**src/rtl/cavlc_pkg.sv**
```systemverilog
// Shared constants and helpers for the CAVLC FIFO slice.
package cavlc_pkg;

  localparam int CAVLC_FIFO_W = 16;
  localparam int CAVLC_FIFO_D = 8;

  // Number of address bits needed to index value entries (ceil log2).
  function automatic int clog2(input int value);
    int result;
    result = 0;
    for (int i = 0; i < 31; i++) begin
      if ((1 << i) < value) result = i + 1;
    end
    return result;
  endfunction

endpackage

```
**src/rtl/cavlc_fifo_ram.sv**
```systemverilog
// Storage array for the CAVLC FIFO: one synchronous write port, one asynchronous read port.
module cavlc_fifo_ram #(
  parameter int DATA_W = 16,
  parameter int DEPTH  = 8,
  parameter int ADDR_W = 3
) (
  input  logic              i_Clk,
  input  logic              i_WrEn,
  input  logic [ADDR_W-1:0] i_WrAddr,
  input  logic [DATA_W-1:0] i_WrData,
  input  logic [ADDR_W-1:0] i_RdAddr,
  output logic [DATA_W-1:0] o_RdData
);

  logic [DATA_W-1:0] r_mem [DEPTH];

  // Contents are deliberately left unreset; control logic never exposes unwritten entries as valid.
  always_ff @(posedge i_Clk) begin
    if (i_WrEn) r_mem[i_WrAddr] <= i_WrData;
  end

  assign o_RdData = r_mem[i_RdAddr];

endmodule

```
**src/rtl/cavlc_sync_fifo.sv**
```systemverilog
// Single-clock FIFO with registered flags, occupancy count, overflow/underflow strobes,
// flush, and a selectable registered or first-word-fall-through read stage.
module cavlc_sync_fifo
  import cavlc_pkg::*;
#(
  parameter int DATA_W = CAVLC_FIFO_W,
  parameter int DEPTH  = CAVLC_FIFO_D,
  parameter int AF_LVL = 6,
  parameter int AE_LVL = 2,
  parameter int FWFT   = 0
) (
  input  logic                  i_Clk,
  input  logic                  i_Reset,
  input  logic                  i_Flush,
  input  logic                  i_WrEn,
  input  logic [DATA_W-1:0]     i_WrData,
  input  logic                  i_RdEn,
  output logic [DATA_W-1:0]     o_RdData,
  output logic                  o_RdValid,
  output logic                  o_Full,
  output logic                  o_Empty,
  output logic                  o_AlmostFull,
  output logic                  o_AlmostEmpty,
  output logic [clog2(DEPTH):0] o_Count,
  output logic                  o_Overflow,
  output logic                  o_Underflow
);

  localparam int PTR_W = clog2(DEPTH);
  localparam int CNT_W = PTR_W + 1;

  generate
    if (DEPTH < 2 || (DEPTH & (DEPTH - 1)) != 0) begin : g_badDepth
      $error("cavlc_sync_fifo: DEPTH must be a power of two and at least 2");
    end
    if (AF_LVL < 1 || AF_LVL > DEPTH) begin : g_badAf
      $error("cavlc_sync_fifo: AF_LVL must lie in 1..DEPTH");
    end
    if (AE_LVL < 0 || AE_LVL > DEPTH - 1) begin : g_badAe
      $error("cavlc_sync_fifo: AE_LVL must lie in 0..DEPTH-1");
    end
  endgenerate

  logic [PTR_W-1:0]  r_wrPtr;
  logic [PTR_W-1:0]  r_rdPtr;
  logic [CNT_W-1:0]  r_count;
  logic              r_full;
  logic              r_empty;
  logic              r_almostFull;
  logic              r_almostEmpty;
  logic              r_overflow;
  logic              r_underflow;
  logic              w_wrOk;
  logic              w_rdOk;
  logic [CNT_W-1:0]  w_cntNext;
  logic [DATA_W-1:0] w_ramRd;

  // Acceptance uses the registered flags, so a read at Full frees no room for a same-cycle write.
  assign w_wrOk = i_WrEn & ~r_full;
  assign w_rdOk = i_RdEn & ~r_empty;

  always_comb begin
    w_cntNext = r_count;
    if (w_wrOk && !w_rdOk) w_cntNext = r_count + 1'b1;
    else if (w_rdOk && !w_wrOk) w_cntNext = r_count - 1'b1;
  end

  cavlc_fifo_ram #(
    .DATA_W (DATA_W),
    .DEPTH  (DEPTH),
    .ADDR_W (PTR_W)
  ) u_ram (
    .i_Clk    (i_Clk),
    .i_WrEn   (w_wrOk & ~i_Flush),
    .i_WrAddr (r_wrPtr),
    .i_WrData (i_WrData),
    .i_RdAddr (r_rdPtr),
    .o_RdData (w_ramRd)
  );

  // Flags are registered from the next count so they always agree with o_Count.
  always_ff @(posedge i_Clk or posedge i_Reset) begin
    if (i_Reset) begin
      r_wrPtr       <= '0;
      r_rdPtr       <= '0;
      r_count       <= '0;
      r_full        <= 1'b0;
      r_empty       <= 1'b1;
      r_almostFull  <= 1'b0;
      r_almostEmpty <= 1'b1;
      r_overflow    <= 1'b0;
      r_underflow   <= 1'b0;
    end else if (i_Flush) begin
      r_wrPtr       <= '0;
      r_rdPtr       <= '0;
      r_count       <= '0;
      r_full        <= 1'b0;
      r_empty       <= 1'b1;
      r_almostFull  <= 1'b0;
      r_almostEmpty <= 1'b1;
      r_overflow    <= 1'b0;
      r_underflow   <= 1'b0;
    end else begin
      if (w_wrOk) r_wrPtr <= r_wrPtr + 1'b1;
      if (w_rdOk) r_rdPtr <= r_rdPtr + 1'b1;
      r_count       <= w_cntNext;
      r_full        <= (w_cntNext == CNT_W'(DEPTH));
      r_empty       <= (w_cntNext == '0);
      r_almostFull  <= (w_cntNext >= CNT_W'(AF_LVL));
      r_almostEmpty <= (w_cntNext <= CNT_W'(AE_LVL));
      r_overflow    <= i_WrEn & r_full;
      r_underflow   <= i_RdEn & r_empty;
    end
  end

  generate
    if (FWFT != 0) begin : g_fwft
      assign o_RdData  = w_ramRd;
      assign o_RdValid = ~r_empty;
    end else begin : g_regRead
      logic [DATA_W-1:0] r_rdData;
      logic              r_rdValid;

      // RdData holds the last popped word; RdValid marks only the cycle it was refreshed.
      always_ff @(posedge i_Clk or posedge i_Reset) begin
        if (i_Reset) begin
          r_rdData  <= '0;
          r_rdValid <= 1'b0;
        end else if (i_Flush) begin
          r_rdValid <= 1'b0;
        end else begin
          r_rdValid <= w_rdOk;
          if (w_rdOk) r_rdData <= w_ramRd;
        end
      end

      assign o_RdData  = r_rdData;
      assign o_RdValid = r_rdValid;
    end
  endgenerate

  assign o_Count       = r_count;
  assign o_Full        = r_full;
  assign o_Empty       = r_empty;
  assign o_AlmostFull  = r_almostFull;
  assign o_AlmostEmpty = r_almostEmpty;
  assign o_Overflow    = r_overflow;
  assign o_Underflow   = r_underflow;

endmodule

```
**config.mk**
```make
export PLATFORM = asap7
export DESIGN_NAME = cavlc_sync_fifo
export DESIGN_NICKNAME = d
export VERILOG_FILES = /design/src/rtl/cavlc_pkg.sv /design/src/rtl/cavlc_fifo_ram.sv /design/src/rtl/cavlc_sync_fifo.sv
export SDC_FILE = /design/constraint.sdc
export NUM_CORES = 1
export LEC_CHECK = 0
export BUFFER_PORTS_ARGS = -buffer_cell BUFx4_ASAP7_75t_R
export CAP_MARGIN = 20
export CORE_UTILIZATION = 29
export CORNER = BC
export DETAILED_ROUTE_END_ITERATION = 12
export PLACE_DENSITY_LB_ADDON = 0.05
export SLEW_MARGIN = 30
export SYNTH_ARGS = -nofsm -noshare
export SYNTH_HDL_FRONTEND = slang
export SYNTH_SLANG_ARGS = --single-unit
```
**constraint.sdc**
```tcl
# times in ps, capacitances in fF
create_clock -name i_Clk -period 280 [get_ports i_Clk]
set_clock_uncertainty 10 [all_clocks]
set_input_delay 28 -clock i_Clk [delete_from_list [all_inputs] [get_ports i_Clk]]
set_output_delay 28 -clock i_Clk [all_outputs]
set_load 1 [all_outputs]
```
# Yosys cells after proc, flatten, opt, wreduce, memory -nomap -nowiden
# Memory sizes are Yosys's and may differ from the RTL's. A register that Yosys moved wholly into a read port is not among the register bits.
# Index checks and enable logic that the tools add are counted.
[op_classes]
n_addsub = 4
magnitude_cmp = 2
eq_ne = 1
muxes = 16
bitwise = 8
reduce_logical = 8
[op_table]
columns = ["operator", "count"]
rows = [
  ["$mux W3", 4],
  ["$mux W4", 3],
  ["$mux W1", 9],
  ["$add A3 B1 Y3 const B", 2],
  ["$and A1 B1 Y1", 5],
  ["$add A4 B1 Y4 const B", 1],
  ["$eq A4 B4 Y1 const B", 1],
  ["$ge A4 B3 Y1 const B", 1],
  ["$le A4 B2 Y1 const B", 1],
  ["$logic_not A4 Y1", 1],
  ["$reduce_bool A2 Y1", 2],
  ["$sub A4 B1 Y4 const B", 1],
  ["$not A1 Y1", 3],
  ["$logic_and A1 B1 Y1", 2],
  ["$logic_not A1 Y1", 2],
  ["$reduce_and A2 Y1", 1],
]
[word_totals]
ff_bits = 17
ramBits = 128
input_bits = 21
n_memories = 1
[mem_list]
columns = ["name", "words", "word_bits", "read_ports", "rd_clocked_by_memory_dff", "write_ports", "line_no", "source"]
rows = [
  ["u_ram.r_mem", 8, 16, 1, 1, 1, "cavlc_fifo_ram.sv:15", "logic [DATA_W-1:0] r_mem [DEPTH];"],
]

# Longest topological paths before layout
# Gate-level depths: netlist of run 1.
[logic_depth]
depth_word = 8
depth_mapped = 7
ltp_nobuf = 6

# Cells and area by module
# Synthesis of run 1 repeated with hierarchy kept, for this count alone.
[unflattened]
cells_unflattened = 812
area_unflattened_um2 = 106.857
[modules_own_cells]
columns = ["module", "instances", "cells_each", "area_each_um2"]
rows = [
  ["cavlc_fifo_ram", 1, 652, 83.733],
  ["cavlc_sync_fifo", 1, 160, 23.124],
]

# Worst setup path after synthesis of run 1
# No wires, ideal clock.
[synth_timing]
kind = "flip-flop to flip-flop"
from = "register r_full (netlist: o_Full)"
to = "memory u_ram.r_mem[5][10]"
setup_ps = 15.0
arrival_time_ps = 167.9
path_slack_ps = 87.1
path_stages_with_launch = 7
path_buffers = 1
synth_period_minus_slack_ps = 192.9
cell_sequence = "DFFASRHQNx1 > NAND2x2 > OR3x1 > OR3x2 > BUFx6f > NAND2x1 > OA21x2"
[synth_via]
elab_chain_cells = 5
[synth_lines]
columns = ["element", "line_no", "source"]
rows = [
  ["start, declared", "cavlc_sync_fifo.sv:47", "logic r_full;"],
  ["start signal, assigned", "cavlc_sync_fifo.sv:107", "r_full <= (w_cntNext == CNT_W'(DEPTH));"],
  ["$not A1 Y1", "cavlc_sync_fifo.sv:59", "assign w_wrOk = i_WrEn & ~r_full;"],
  ["$and A1 B1 Y1", "cavlc_sync_fifo.sv:59", ""],
  ["$and A1 B1 Y1", "cavlc_sync_fifo.sv:74", ".i_WrEn (w_wrOk & ~i_Flush),"],
  ["$mux W1", "cavlc_fifo_ram.sv:19", "if (i_WrEn) r_mem[i_WrAddr] <= i_WrData;"],
  ["$mux W1 (not written as such)", "cavlc_fifo_ram.sv:19", ""],
  ["end, declared", "cavlc_fifo_ram.sv:15", ""],
]
# Every way passes these cells.

==> results of run 1 <==
## timing repair
action                                 4_1_cts  5_1_grt
resized for setup                            0        0
hold buffers                                43        0
endpoints found under the hold margin      149        0
## area by class of cell
| type | instances | share of cell area |
|---|---|---|
| Clock inverter | 6 | 0.00435 |
| Multi-Input combinational cell | 527 | 0.396 |
| Inverter | 99 | 0.0346 |
| Clock buffer | 26 | 0.0457 |
| Tie cell | 33 | 0.0113 |
| Timing Repair Buffer | 115 | 0.0845 |
| Sequential cell | 161 | 0.391 |
| Tap cell | 142 | 0.0325 |
## flip-flops by register name (all words and copies together), names as in the netlist
register       cells
u_ram.r_mem      128
o_RdValid          1
o_AlmostEmpty      1
o_Empty            1
o_Full             1
r_rdPtr            3
o_AlmostFull       1
o_RdData          16
o_Overflow         1
o_Count            4
o_Underflow        1
r_wrPtr            3
## tightest hold or removal path, stage by stage
cell               delay (ps)
BUFx2_ASAP7_75t_R          10
BUFx4_ASAP7_75t_R          17
BUFx2_ASAP7_75t_R          13
INVx1_ASAP7_75t_R          32
## cells by family (layout without fill, tap and decap cells)
group,after synthesis,in the layout,synth area share
other cells,1,33,0.000399
simple gates,265,265,0.214
buf+inv,150,246,0.0865
compound gates,254,254,0.233
xor+xnor,8,8,0.0117
flops,161,161,0.454
## per-stage QoR
step	area [sq um]	hold WS (ps)	worst slack, ps	power, mW
finish	127	2.73	50.6	3.33
global route	127	1.90	42.4	3.44
detailed placement	118	34.8	53.3	2.39
global placement	118	35.0	54.0	2.39
CTS	127	1.23	48.0	3.36
floorplan	111	17.9	87.1	2.16
## how the worst max path moves through the flow
stage	to	slack (ps)	cells after the start	from
6_report	o_RdData[12]	51	6	r_rdPtr[1]
5_1_grt	o_RdData[12]	42	6	r_rdPtr[1]
4_1_cts	o_RdData[12]	48	6	r_rdPtr[1]
3_5_place_dp	o_RdData[12]	53	6	r_rdPtr[1]
3_3_place_gp	o_RdData[12]	54	6	r_rdPtr[1]
2_1_floorplan	u_ram.r_mem[5][10]	87	6	o_Full
## cells in the mapped netlist, types with 5 or more instances
cell                     count  area share
OR3x1_ASAP7_75t_R           20       0.016
OA21x2_ASAP7_75t_R         117        0.11
OA211x2_ASAP7_75t_R         49       0.052
DFFHQNx1_ASAP7_75t_R       128        0.34
NAND2x1_ASAP7_75t_R        147        0.12
INVx1_ASAP7_75t_R           96       0.038
NOR2x1_ASAP7_75t_R          64       0.051
BUFx2_ASAP7_75t_R           23       0.015
AO21x1_ASAP7_75t_R          85       0.068
DFFASRHQNx1_ASAP7_75t_R     33        0.11
OR3x2_ASAP7_75t_R            6      0.0056
XNOR2x2_ASAP7_75t_R          8       0.012
AND2x2_ASAP7_75t_R          14       0.011
BUFx6f_ASAP7_75t_R          16       0.021
BUFx3_ASAP7_75t_R           11      0.0088
AND3x1_ASAP7_75t_R           5      0.0040
## power by group through the flow
stage	Combinational, mW	Clock [mW]	Sequential (mW)
floorplan	0.810	0	1.35
global placement	1.01	0	1.37
detailed placement	1.01	0	1.37
CTS	1.03	0.977	1.35
global route	1.08	1.00	1.36
finish	1.02	0.961	1.34
## layer usage
layer  vias to the layer above  global-route usage  wire length, microns
M1                        2923                   -                     -
M2                        4022               0.156                  1110
M3                         216               0.129                  1150
M4                          34              0.0158                    99
M5                           0              0.0153                    39
M6                           0                   0                     0
M7                           -                   0                     0
==> metrics.txt, run 1 <==
# TYPE chip_impl_metric gauge
chip_impl_metric{name="setup.reg_to_reg.worst_slack",unit="ps"} 51
chip_impl_info{name="timing.hold.worst.class",value="primary input to async pin"} 1
chip_impl_metric{name="cp.required",unit="ps"} 318
chip_impl_metric{name="synth.ff_latch_count",unit=""} 161
chip_impl_metric{name="slew-limit-headroom",unit=""} 0.594
chip_impl_metric{name="power.density",unit="nW/um^2"} 26100
chip_impl_metric{name="max_clock_freq",unit="GHz"} 4.36
chip_impl_metric{name="fillCellCount",unit=""} 1793
chip_impl_metric{name="crit_path_max_fanout",unit=""} 24
chip_impl_metric{name="grt_usage",unit=""} 0.0651
chip_impl_info{name="critical_path.reg2reg.endpoint",value="o_RdData[12]"} 1
chip_impl_metric{name="worstPathBufferInverterCount",unit=""} 1
chip_impl_metric{name="p_seq_frac",unit=""} 0.404
chip_impl_metric{name="die_width",unit="microns"} 21.5
chip_impl_metric{name="cellInternalPower",unit="mW"} 2.40
chip_impl_metric{name="nets",unit=""} 975
chip_impl_metric{name="layout-area-overhead-vs-synth",unit="%"} 16.0
chip_impl_metric{name="utilization_of_the_core_after_routing",unit=""} 0.343
chip_impl_metric{name="worstSkewPairLatency",unit="ps"} 65
chip_impl_metric{name="min_period_over_period",unit=""} 0.819
chip_impl_metric{name="final_antenna_net_count",unit=""} 0
chip_impl_metric{name="comb_power_share",unit=""} 0.307
chip_impl_info{name="mostFrequentLayoutCells",value="NAND2x1_ASAP7_75t_R (147), DFFHQNx1_ASAP7_75t_R (128), OA21x2_ASAP7_75t_R (117), INVx1_ASAP7_75t_R (96), AO21x1_ASAP7_75t_R (85)"} 1
chip_impl_metric{name="yosysWarningCount",unit=""} 1
chip_impl_info{name="cp_max_stage_cell",value="DFFASRHQNx1_ASAP7_75t_R"} 1
chip_impl_metric{name="postSynthAreaPerCell",unit="sq um"} 0.131
chip_impl_info{name="cp_class",value="flip-flop to flip-flop"} 1
chip_impl_metric{name="floorplan.die_area",unit="sq um"} 460
chip_impl_metric{name="cts_inserted_buffers",unit=""} 17
chip_impl_metric{name="critical-path-max-stage-delay",unit="ps"} 71
chip_impl_metric{name="pin_count_of_the_biggest_net_entering_global_routing",unit=""} 41
chip_impl_metric{name="share_of_cells_above_drive_strength_1",unit=""} 0.362
chip_impl_info{name="end_kind",value="flip-flop"} 1
chip_impl_metric{name="post_drt_via_cell_ratio",unit=""} 6.49
chip_impl_metric{name="drt_pass1_iterations",unit=""} 4
chip_impl_metric{name="power_switching",unit="uW"} 922
chip_impl_metric{name="max_cap_viol_count",unit=""} 0
chip_impl_metric{name="power_switching_share",unit=""} 0.277
chip_impl_metric{name="area_of_the_multi_input_gates",unit="sq um"} 50.4
chip_impl_info{name="cts_tree",value="done"} 1
chip_impl_metric{name="antennaDiodeCount",unit=""} 0
chip_impl_metric{name="synth.yosys.seq_area_share",unit=""} 0.454
chip_impl_metric{name="clock_power_share",unit=""} 0.289
chip_impl_metric{name="synthArstFlopShare",unit=""} 0.205
chip_impl_metric{name="port-buffer-count",unit=""} 47
chip_impl_metric{name="dpl.hpwl",unit="microns"} 1580
chip_impl_metric{name="reg2reg_depth",unit=""} 6
chip_impl_metric{name="wl_per_cell",unit="microns"} 2.16
chip_impl_metric{name="grt_pass1_vias",unit=""} 6839
chip_impl_metric{name="global_route_wire_length_before_repair",unit="microns"} 3710
chip_impl_metric{name="yosysUniqueCellTypes",unit=""} 28
chip_impl_metric{name="instances_no_fill",unit=""} 1109
chip_impl_info{name="grt_setup_unrepaired",value="no"} 1
chip_impl_metric{name="setup_violations",unit=""} 0
chip_impl_metric{name="synthCells",unit=""} 839
chip_impl_metric{name="p_leak",unit="nW"} 81.8
chip_impl_metric{name="floorplan.die.height",unit="microns"} 21.5
chip_impl_info{name="layout_commonest_cell",value="NAND2x1_ASAP7_75t_R"} 1
chip_impl_metric{name="core",unit="sq um"} 372
chip_impl_metric{name="floorplan.initialDensity",unit=""} 0.295
chip_impl_metric{name="globalplace.congestion",unit=""} 0.543
chip_impl_metric{name="rows",unit=""} 71
chip_impl_info{name="worst_r2r_startpoint",value="r_rdPtr[1]"} 1
chip_impl_metric{name="worst_ep_arrival",unit="ps"} 268
chip_impl_metric{name="clock_sink_count",unit=""} 161
chip_impl_info{name="run_status",value="complete, no violations"} 1
chip_impl_metric{name="placedCellCount",unit=""} 1034
chip_impl_metric{name="grt-ovfl-total",unit=""} 0
chip_impl_metric{name="hold_violations",unit=""} 0
chip_impl_metric{name="vdd_ir_drop_max",unit="mV"} 6.63
chip_impl_metric{name="finalSetupTns",unit="ps"} 0
chip_impl_info{name="crit_family",value="flip-flops"} 1
chip_impl_info{name="crit_path_start_kind",value="flip-flop"} 1
chip_impl_info{name="cts_root_buf",value="BUFx4_ASAP7_75t_R"} 1
chip_impl_metric{name="sequential_cell_area",unit="sq um"} 49.8
chip_impl_metric{name="vias",unit=""} 7195
chip_impl_metric{name="clkTransAtPathRegs",unit="ps"} 12
chip_impl_info{name="cp_common_cell",value="AO21x1_ASAP7_75t_R"} 1
chip_impl_metric{name="h_tree_levels",unit=""} 4
chip_impl_metric{name="setup_bufs_post_cts",unit=""} 0
chip_impl_metric{name="period_needed",unit="ps"} 229
chip_impl_metric{name="drc",unit=""} 0
chip_impl_metric{name="boundaryPins",unit=""} 48
chip_impl_metric{name="detail_route.iter0.violations",unit=""} 91
chip_impl_metric{name="drv_slew",unit=""} 0
chip_impl_info{name="crit_path_cell_trace",value="BUFx3 > NAND2x1 > OA211x2 > AO21x1 > OA21x2 > AO21x1"} 1
chip_impl_metric{name="cts_max_path_buffers",unit=""} 2
chip_impl_metric{name="drt_wl_total",unit="microns"} 2400
chip_impl_metric{name="syn_area",unit="sq um"} 110
chip_impl_metric{name="worst_slew_pin_slew",unit="ps"} 130
chip_impl_info{name="synth-main-ff-cell",value="DFFHQNx1_ASAP7_75t_R"} 1
Power figures use the tool's default switching activity.
==> run 2: changes to the inputs <==
clock period = 220 ps   (was 280 ps; I/O delays follow)
==> metrics.txt, run 2 (synthesis results as in run 1) <==
# TYPE chip_impl_metric gauge
chip_impl_info{name="run_status",value="complete, no violations"} 1
chip_impl_metric{name="worst_ep_arrival",unit="ps"} 252
chip_impl_metric{name="antennaDiodeCount",unit=""} 0
chip_impl_metric{name="cp.required",unit="ps"} 258
chip_impl_metric{name="cts_max_path_buffers",unit=""} 2
chip_impl_metric{name="clkTransAtPathRegs",unit="ps"} 13
chip_impl_metric{name="layout-area-overhead-vs-synth",unit="%"} 18.7
chip_impl_metric{name="floorplan.initialDensity",unit=""} 0.295
chip_impl_metric{name="grt_usage",unit=""} 0.0672
chip_impl_metric{name="worstSkewPairLatency",unit="ps"} 64
chip_impl_metric{name="max_clock_freq",unit="GHz"} 4.66
chip_impl_metric{name="post_drt_via_cell_ratio",unit=""} 6.48
chip_impl_metric{name="clock_sink_count",unit=""} 161
chip_impl_info{name="timing.hold.worst.start",value="i_WrData[6]"} 1
chip_impl_metric{name="setup_bufs_post_cts",unit=""} 0
chip_impl_metric{name="die_width",unit="microns"} 21.5
chip_impl_metric{name="boundaryPins",unit=""} 48
chip_impl_metric{name="h_tree_levels",unit=""} 4
chip_impl_info{name="worst_r2r_startpoint",value="o_Full"} 1
chip_impl_metric{name="max_cap_viol_count",unit=""} 0
chip_impl_metric{name="period_needed",unit="ps"} 214
chip_impl_metric{name="p_leak",unit="nW"} 84.5
chip_impl_metric{name="grt-ovfl-total",unit=""} 0
chip_impl_info{name="cts_root_buf",value="BUFx4_ASAP7_75t_R"} 1
chip_impl_metric{name="globalplace.congestion",unit=""} 0.545
chip_impl_metric{name="largest_reg_flops",unit=""} 128
chip_impl_metric{name="sequential_cell_area",unit="sq um"} 49.8
chip_impl_metric{name="slew-limit-headroom",unit=""} 0.799
chip_impl_metric{name="area_of_the_multi_input_gates",unit="sq um"} 50.4
chip_impl_info{name="end_kind",value="flip-flop"} 1
chip_impl_metric{name="min_period_over_period",unit=""} 0.975
chip_impl_info{name="critical_path.reg2reg.endpoint",value="o_Empty"} 1
chip_impl_metric{name="share_of_cells_above_drive_strength_1",unit=""} 0.383
chip_impl_info{name="cts_tree",value="done"} 1
chip_impl_info{name="grt_setup_unrepaired",value="no"} 1
chip_impl_metric{name="detail_route.iter0.violations",unit=""} 137
chip_impl_metric{name="drv_slew",unit=""} 0
chip_impl_metric{name="cts_inserted_buffers",unit=""} 17
chip_impl_metric{name="route.m3.wl",unit="microns"} 1190
chip_impl_info{name="route.top_layer_used",value="M5"} 1
chip_impl_metric{name="dpl.hpwl",unit="microns"} 1700
chip_impl_metric{name="finalSetupTns",unit="ps"} 0
chip_impl_metric{name="whs_path_depth",unit=""} 4
chip_impl_info{name="worst_hold_path.endpoint",value="u_ram.r_mem[2][6]"} 1
chip_impl_metric{name="nets",unit=""} 1009
chip_impl_metric{name="power.density",unit="nW/um^2"} 33100
chip_impl_metric{name="rows",unit=""} 71
chip_impl_metric{name="pin_count_of_the_biggest_net_entering_global_routing",unit=""} 38
chip_impl_metric{name="setup_violations",unit=""} 0
chip_impl_info{name="largest_register",value="u_ram.r_mem"} 1
chip_impl_metric{name="dr_wl_m4",unit="microns"} 109
chip_impl_info{name="mostFrequentLayoutCells",value="NAND2x1_ASAP7_75t_R (147), DFFHQNx1_ASAP7_75t_R (128), OA21x2_ASAP7_75t_R (117), INVx1_ASAP7_75t_R (97), AO21x1_ASAP7_75t_R (85)"} 1
chip_impl_metric{name="global_route_wire_length_before_repair",unit="microns"} 3800
chip_impl_info{name="crit_path_start_kind",value="flip-flop"} 1
chip_impl_metric{name="vias",unit=""} 7409
chip_impl_metric{name="wl_on_m2",unit="microns"} 1160
chip_impl_metric{name="floorplan.die_area",unit="sq um"} 460
chip_impl_metric{name="grt_pass1_vias",unit=""} 6922
chip_impl_info{name="timing.hold.worst.class",value="primary input to flip-flop"} 1
chip_impl_metric{name="hold_violations",unit=""} 0
chip_impl_metric{name="vdd_ir_drop_max",unit="mV"} 7.67
chip_impl_metric{name="final_antenna_net_count",unit=""} 0
chip_impl_metric{name="core",unit="sq um"} 372
chip_impl_metric{name="dpl_cell_area",unit="sq um"} 119
chip_impl_metric{name="wl_per_cell",unit="microns"} 2.19
chip_impl_info{name="cp_class",value="flip-flop to flip-flop"} 1
chip_impl_metric{name="drt_wl_total",unit="microns"} 2500
chip_impl_metric{name="holdBufCountCts",unit=""} 63
chip_impl_metric{name="reg2reg_depth",unit=""} 7
chip_impl_metric{name="fillCellCount",unit=""} 1811
chip_impl_metric{name="post_cts.resized_instances",unit=""} 0
chip_impl_info{name="layout_commonest_cell",value="NAND2x1_ASAP7_75t_R"} 1
chip_impl_metric{name="setup.reg_to_reg.worst_slack",unit="ps"} 6
chip_impl_metric{name="worst_slew_pin_slew",unit="ps"} 64.3
chip_impl_metric{name="port-buffer-count",unit=""} 47
chip_impl_metric{name="drc",unit=""} 0
chip_impl_metric{name="crit_path_max_fanout",unit=""} 7
chip_impl_metric{name="layout.cell_area.non_filler",unit="sq um"} 130
chip_impl_metric{name="floorplan.die.height",unit="microns"} 21.5
chip_impl_metric{name="drt_pass1_iterations",unit=""} 4
[run 2: cell types whose count changed in the layout (fill, tap and decap cells not counted), sizes merged]
cell,before,now
INV,105,102
BUF,141,178
[run 2: stage by stage]
stage	instances	utilization	hold WS (ps)	total power, mW	worst slack [ps]
2_1_floorplan	871	-	11.9	2.75	27.1
3_3_place_gp	1045	0.320	31.5	3.05	17.8
3_5_place_dp	1045	0.320	31.7	3.05	17.6
4_1_cts	1140	0.350	0.144	4.35	6.44
5_1_grt	1143	0.351	0.0682	4.45	2.89
6_report	1143	0.351	3.36	4.31	5.59
[run 2: metal layers]
layer  global-route usage  up-vias
M1                      -     2991
M2                  0.165     4162
M3                  0.132      225
M4                 0.0158       31
M5                 0.0145        0
M6                      0        0
M7                      0        -
[run 2: worst max path at each step]
stage | startpoint | endpoint | slack (ps) | cells past startpoint
CTS | o_Full | o_Empty | 6 | 7
global placement | r_rdPtr[1] | o_RdData[0] | 18 | 7
detailed placement | o_Full | u_ram.r_mem[6][12] | 18 | 6
global route | o_Full | o_Empty | 3 | 7
floorplan | o_Full | u_ram.r_mem[5][10] | 27 | 6
finish | o_Full | o_Empty | 6 | 7
[run 2: final cells by class]
class | instances | share of cell area
multi-input combinational | 527 | 0.387
sequential | 161 | 0.383
timing repair buffer | 149 | 0.104
inverter | 99 | 0.0338
tie | 33 | 0.0111
tap | 142 | 0.0318
clock buffer | 29 | 0.0487
clock inverter | 3 | 0.00168
[run 2: report_power, final]
| group | internal, mW | total [mW] | switching (mW) |
|---|---|---|---|
| registers | 1.50 | 1.71 | 0.209 |
| clock network | 0.822 | 1.26 | 0.439 |
| logic | 0.821 | 1.34 | 0.518 |
[run 2: worst max-delay path, stage by stage (launching register included)]
cell and delay (ps):
DFFASRHQNx1_ASAP7_75t_R 53, NAND2x2_ASAP7_75t_R 17, BUFx3_ASAP7_75t_R 20, AND5x1_ASAP7_75t_R 34
OR4x1_ASAP7_75t_R 15, AND2x2_ASAP7_75t_R 18, OA21x2_ASAP7_75t_R 17, BUFx2_ASAP7_75t_R 12
==> run 3: changes to the inputs <==
SYNTH_HIERARCHICAL = 1   (was not set)
SYNTH_MINIMUM_KEEP_SIZE = 0   (was not set)
clock period = 265 ps   (was 220 ps; I/O delays follow)
==> metrics.txt, run 3 <==
# TYPE chip_impl_metric gauge
chip_impl_info{name="run_status",value="complete, no violations"} 1
chip_impl_metric{name="utilization_of_the_core_after_routing",unit=""} 0.344
chip_impl_metric{name="setup_bufs_post_cts",unit=""} 0
chip_impl_metric{name="rows",unit=""} 70
chip_impl_metric{name="drt_wl_total",unit="microns"} 2520
chip_impl_metric{name="synth.yosys.seq_area_share",unit=""} 0.466
chip_impl_metric{name="detail_route.iter0.violations",unit=""} 160
chip_impl_info{name="cts_root_buf",value="BUFx4_ASAP7_75t_R"} 1
chip_impl_metric{name="power.density",unit="nW/um^2"} 26600
chip_impl_metric{name="p_leak",unit="nW"} 78.9
chip_impl_metric{name="max_clock_freq",unit="GHz"} 4.14
chip_impl_metric{name="globalplace.congestion",unit=""} 0.544
chip_impl_metric{name="slew-limit-headroom",unit=""} 0.636
chip_impl_metric{name="min_period_over_period",unit=""} 0.911
chip_impl_metric{name="core",unit="sq um"} 361
chip_impl_metric{name="synthCells",unit=""} 812
chip_impl_metric{name="synth_top_area_frac",unit=""} 0.349
chip_impl_info{name="synth-main-ff-cell",value="DFFHQNx1_ASAP7_75t_R"} 1
chip_impl_metric{name="drc",unit=""} 0
chip_impl_metric{name="worst_slew_pin_slew",unit="ps"} 117
chip_impl_metric{name="yosysUniqueCellTypes",unit=""} 30
chip_impl_metric{name="setup_violations",unit=""} 0
chip_impl_metric{name="wl_per_cell",unit="microns"} 2.32
chip_impl_metric{name="synthArstFlopShare",unit=""} 0.205
chip_impl_metric{name="cp.required",unit="ps"} 313
chip_impl_metric{name="worst_ep_arrival",unit="ps"} 289
chip_impl_info{name="grt_setup_unrepaired",value="no"} 1
chip_impl_metric{name="grt_pass1_vias",unit=""} 6502
chip_impl_metric{name="drt_pass1_iterations",unit=""} 3
chip_impl_metric{name="wl_on_m2",unit="microns"} 1240
chip_impl_metric{name="largest_reg_flops",unit=""} 128
chip_impl_info{name="synth_area_leaders",value="DFFHQNx1_ASAP7_75t_R (35%), DFFASRHQNx1_ASAP7_75t_R (12%), NOR2x1_ASAP7_75t_R (8.4%)"} 1
chip_impl_metric{name="post_drt_via_cell_ratio",unit=""} 6.59
chip_impl_metric{name="cts_inserted_buffers",unit=""} 17
chip_impl_metric{name="grt_usage",unit=""} 0.0690
chip_impl_metric{name="post_cts.resized_instances",unit=""} 0
chip_impl_metric{name="crit_path_max_fanout",unit=""} 40
chip_impl_info{name="end_kind",value="flip-flop"} 1
chip_impl_info{name="yosysMostFrequentCell",value="DFFHQNx1_ASAP7_75t_R"} 1
chip_impl_metric{name="antennaDiodeCount",unit=""} 0
chip_impl_metric{name="vdd_ir_drop_max",unit="mV"} 5.05
chip_impl_metric{name="clock_sink_count",unit=""} 161
chip_impl_metric{name="dpl.hpwl",unit="microns"} 1680
chip_impl_metric{name="max_cap_viol_count",unit=""} 0
chip_impl_info{name="crit_path_cell_trace",value="INVx3 > BUFx6f > NAND2x1 > OA211x2 > OR4x1 > OR3x1 > OA21x2"} 1
chip_impl_metric{name="period_needed",unit="ps"} 241
chip_impl_metric{name="cts_max_path_buffers",unit=""} 2
chip_impl_metric{name="port-buffer-count",unit=""} 47
chip_impl_metric{name="boundaryPins",unit=""} 48
chip_impl_metric{name="drv_slew",unit=""} 0
chip_impl_metric{name="syn_area",unit="sq um"} 107
chip_impl_metric{name="holdBufCountCts",unit=""} 41
chip_impl_info{name="cts_tree",value="done"} 1
chip_impl_metric{name="grt-ovfl-total",unit=""} 0
chip_impl_info{name="layout_commonest_cell",value="DFFHQNx1_ASAP7_75t_R"} 1
chip_impl_metric{name="floorplan.initialDensity",unit=""} 0.296
chip_impl_metric{name="clkTransAtPathRegs",unit="ps"} 13
chip_impl_metric{name="hold_violations",unit=""} 0
chip_impl_metric{name="worstSkewPairLatency",unit="ps"} 64
chip_impl_metric{name="h_tree_levels",unit=""} 4
chip_impl_metric{name="floorplan.die_area",unit="sq um"} 449
chip_impl_info{name="crit_path_start_kind",value="flip-flop"} 1
chip_impl_metric{name="pin_count_of_the_biggest_net_entering_global_routing",unit=""} 41
chip_impl_metric{name="die_width",unit="microns"} 21.2
chip_impl_info{name="mostFrequentLayoutCells",value="DFFHQNx1_ASAP7_75t_R (128), INVx1_ASAP7_75t_R (103), NOR2x1_ASAP7_75t_R (102), AO21x1_ASAP7_75t_R (99), NAND2x1_ASAP7_75t_R (97)"} 1
chip_impl_metric{name="vias",unit=""} 7139
chip_impl_metric{name="floorplan.die.height",unit="microns"} 21.2
chip_impl_metric{name="postSynthAreaPerCell",unit="sq um"} 0.132
chip_impl_metric{name="fillCellCount",unit=""} 1749
chip_impl_metric{name="dr_wl_m4",unit="microns"} 129
chip_impl_info{name="netlist_top_cells_count",value="DFFHQNx1_ASAP7_75t_R (128), INVx1_ASAP7_75t_R (104), NOR2x1_ASAP7_75t_R (102)"} 1
chip_impl_metric{name="global_route_wire_length_before_repair",unit="microns"} 3770
chip_impl_metric{name="route.m3.wl",unit="microns"} 1100
chip_impl_metric{name="synth.ff_latch_count",unit=""} 161
chip_impl_metric{name="finalSetupTns",unit="ps"} 0
chip_impl_metric{name="p_total",unit="mW"} 3.31
chip_impl_metric{name="dpl_cell_area",unit="sq um"} 116
chip_impl_metric{name="yosysWarningCount",unit=""} 33
chip_impl_metric{name="layout-area-overhead-vs-synth",unit="%"} 16.4
chip_impl_metric{name="layout.cell_area.non_filler",unit="sq um"} 124
chip_impl_metric{name="final_antenna_net_count",unit=""} 0
chip_impl_metric{name="critical-path-max-stage-delay",unit="ps"} 54
chip_impl_info{name="largest_register",value="u_ram/r_mem"} 1
chip_impl_info{name="timing.hold.worst.class",value="primary input to flip-flop"} 1
chip_impl_metric{name="share_of_cells_above_drive_strength_1",unit=""} 0.313
chip_impl_metric{name="nets",unit=""} 952
chip_impl_info{name="synth.largest_area_cell",value="DFFHQNx1_ASAP7_75t_R"} 1
chip_impl_info{name="cp_max_stage_cell",value="DFFASRHQNx1_ASAP7_75t_R"} 1
chip_impl_info{name="cp_class",value="flip-flop to flip-flop"} 1
==> run 3: cell types whose count changed after synthesis, sizes merged, moves of 2 or more <==
cell / previous run / this run
AND2: 15 / 13
AND3: 5 / 10
AND4: 2 / 6
AO21: 85 / 99
BUF: 51 / 47
INV: 99 / 108
NAND2: 148 / 98
NOR2: 64 / 102
OA21: 117 / 50
OA211: 49 / 65
OAI21: 2 / 4
OR3: 26 / 17
OR4: 2 / 20
==> run 3: final cells by class <==
type	count	area, sq um	share of cell area
tie	33	1.44	0.0116
inverter	108	4.81	0.0387
timing repair buffer	115	11.0	0.0886
multi-input combinational	495	47.3	0.380
tap	140	4.08	0.0328
clock inverter	4	0.350	0.00281
sequential	161	49.8	0.401
clock buffer	28	5.51	0.0443
==> run 3: worst max-delay path: cells and delay by family, from the launching register on <==
kind	cells	cell delay, ps
AOI/OAI and AO/OA	2	41
and+or+nand+nor	3	55
DFF	1	54
buffers and inverters	2	57
==> run 3: cell families (layout without fill, tap and decap cells) <==
logic type | Yosys count | after routing | share of synthesized area
AO/OA/AOI/OAI | 218 | 218 | 0.204
AND/OR/NAND/NOR | 270 | 270 | 0.228
flip-flops | 161 | 161 | 0.466
XOR/XNOR | 7 | 7 | 0.0106
other | 1 | 33 | 0.000409
buffers and inverters | 155 | 255 | 0.0905
==> run 3: worst paths after layout <==
kind                       slack, ps  depth (start not counted)                 end                from
setup / recovery                  24                          7         o_RdData[3]          r_rdPtr[1]
hold / removal                     4                          4  u_ram/r_mem[6][13]        i_WrData[13]
setup reg to reg                  24                          7         o_RdData[3]          r_rdPtr[1]
hold reg to reg                   36                          2  u_ram/r_mem[4][14]  u_ram/r_mem[4][14]
max in group asynchronous        170                          5        o_RdData[13]             i_Reset
min in group asynchronous         11                          4          o_Count[0]             i_Reset
==> run 3: per-stage QoR <==
step / worst slack (ps) / hold slack [ps] / instances
6_report: 23.7 / 3.70 / 1084
5_1_grt: 18.5 / 0.0115 / 1084
4_1_cts: 28.8 / 0.541 / 1084
3_5_place_dp: 31.6 / 35.4 / 1011
3_3_place_gp: 35.8 / 35.2 / 1011
2_1_floorplan: 58.4 / 15.8 / 844
==> run 3: metal layers <==
metal,up-vias,GRT usage,part of all wire
M1,2860,-,-
M2,3975,0.175,0.49
M3,263,0.126,0.44
M4,39,0.0196,0.051
M5,2,0.0178,0.019
M6,0,0,0
M7,-,0,0
==> run 3: power by group <==
group / total (mW) / switching, mW / internal (mW) / leakage (nW)
logic: 0.901 / 0.370 / 0.531 / 52.0
clock network: 0.947 / 0.364 / 0.583 / 5.46
registers: 1.47 / 0.167 / 1.30 / 21.4
total: 3.31 / 0.901 / 2.41 / 78.9
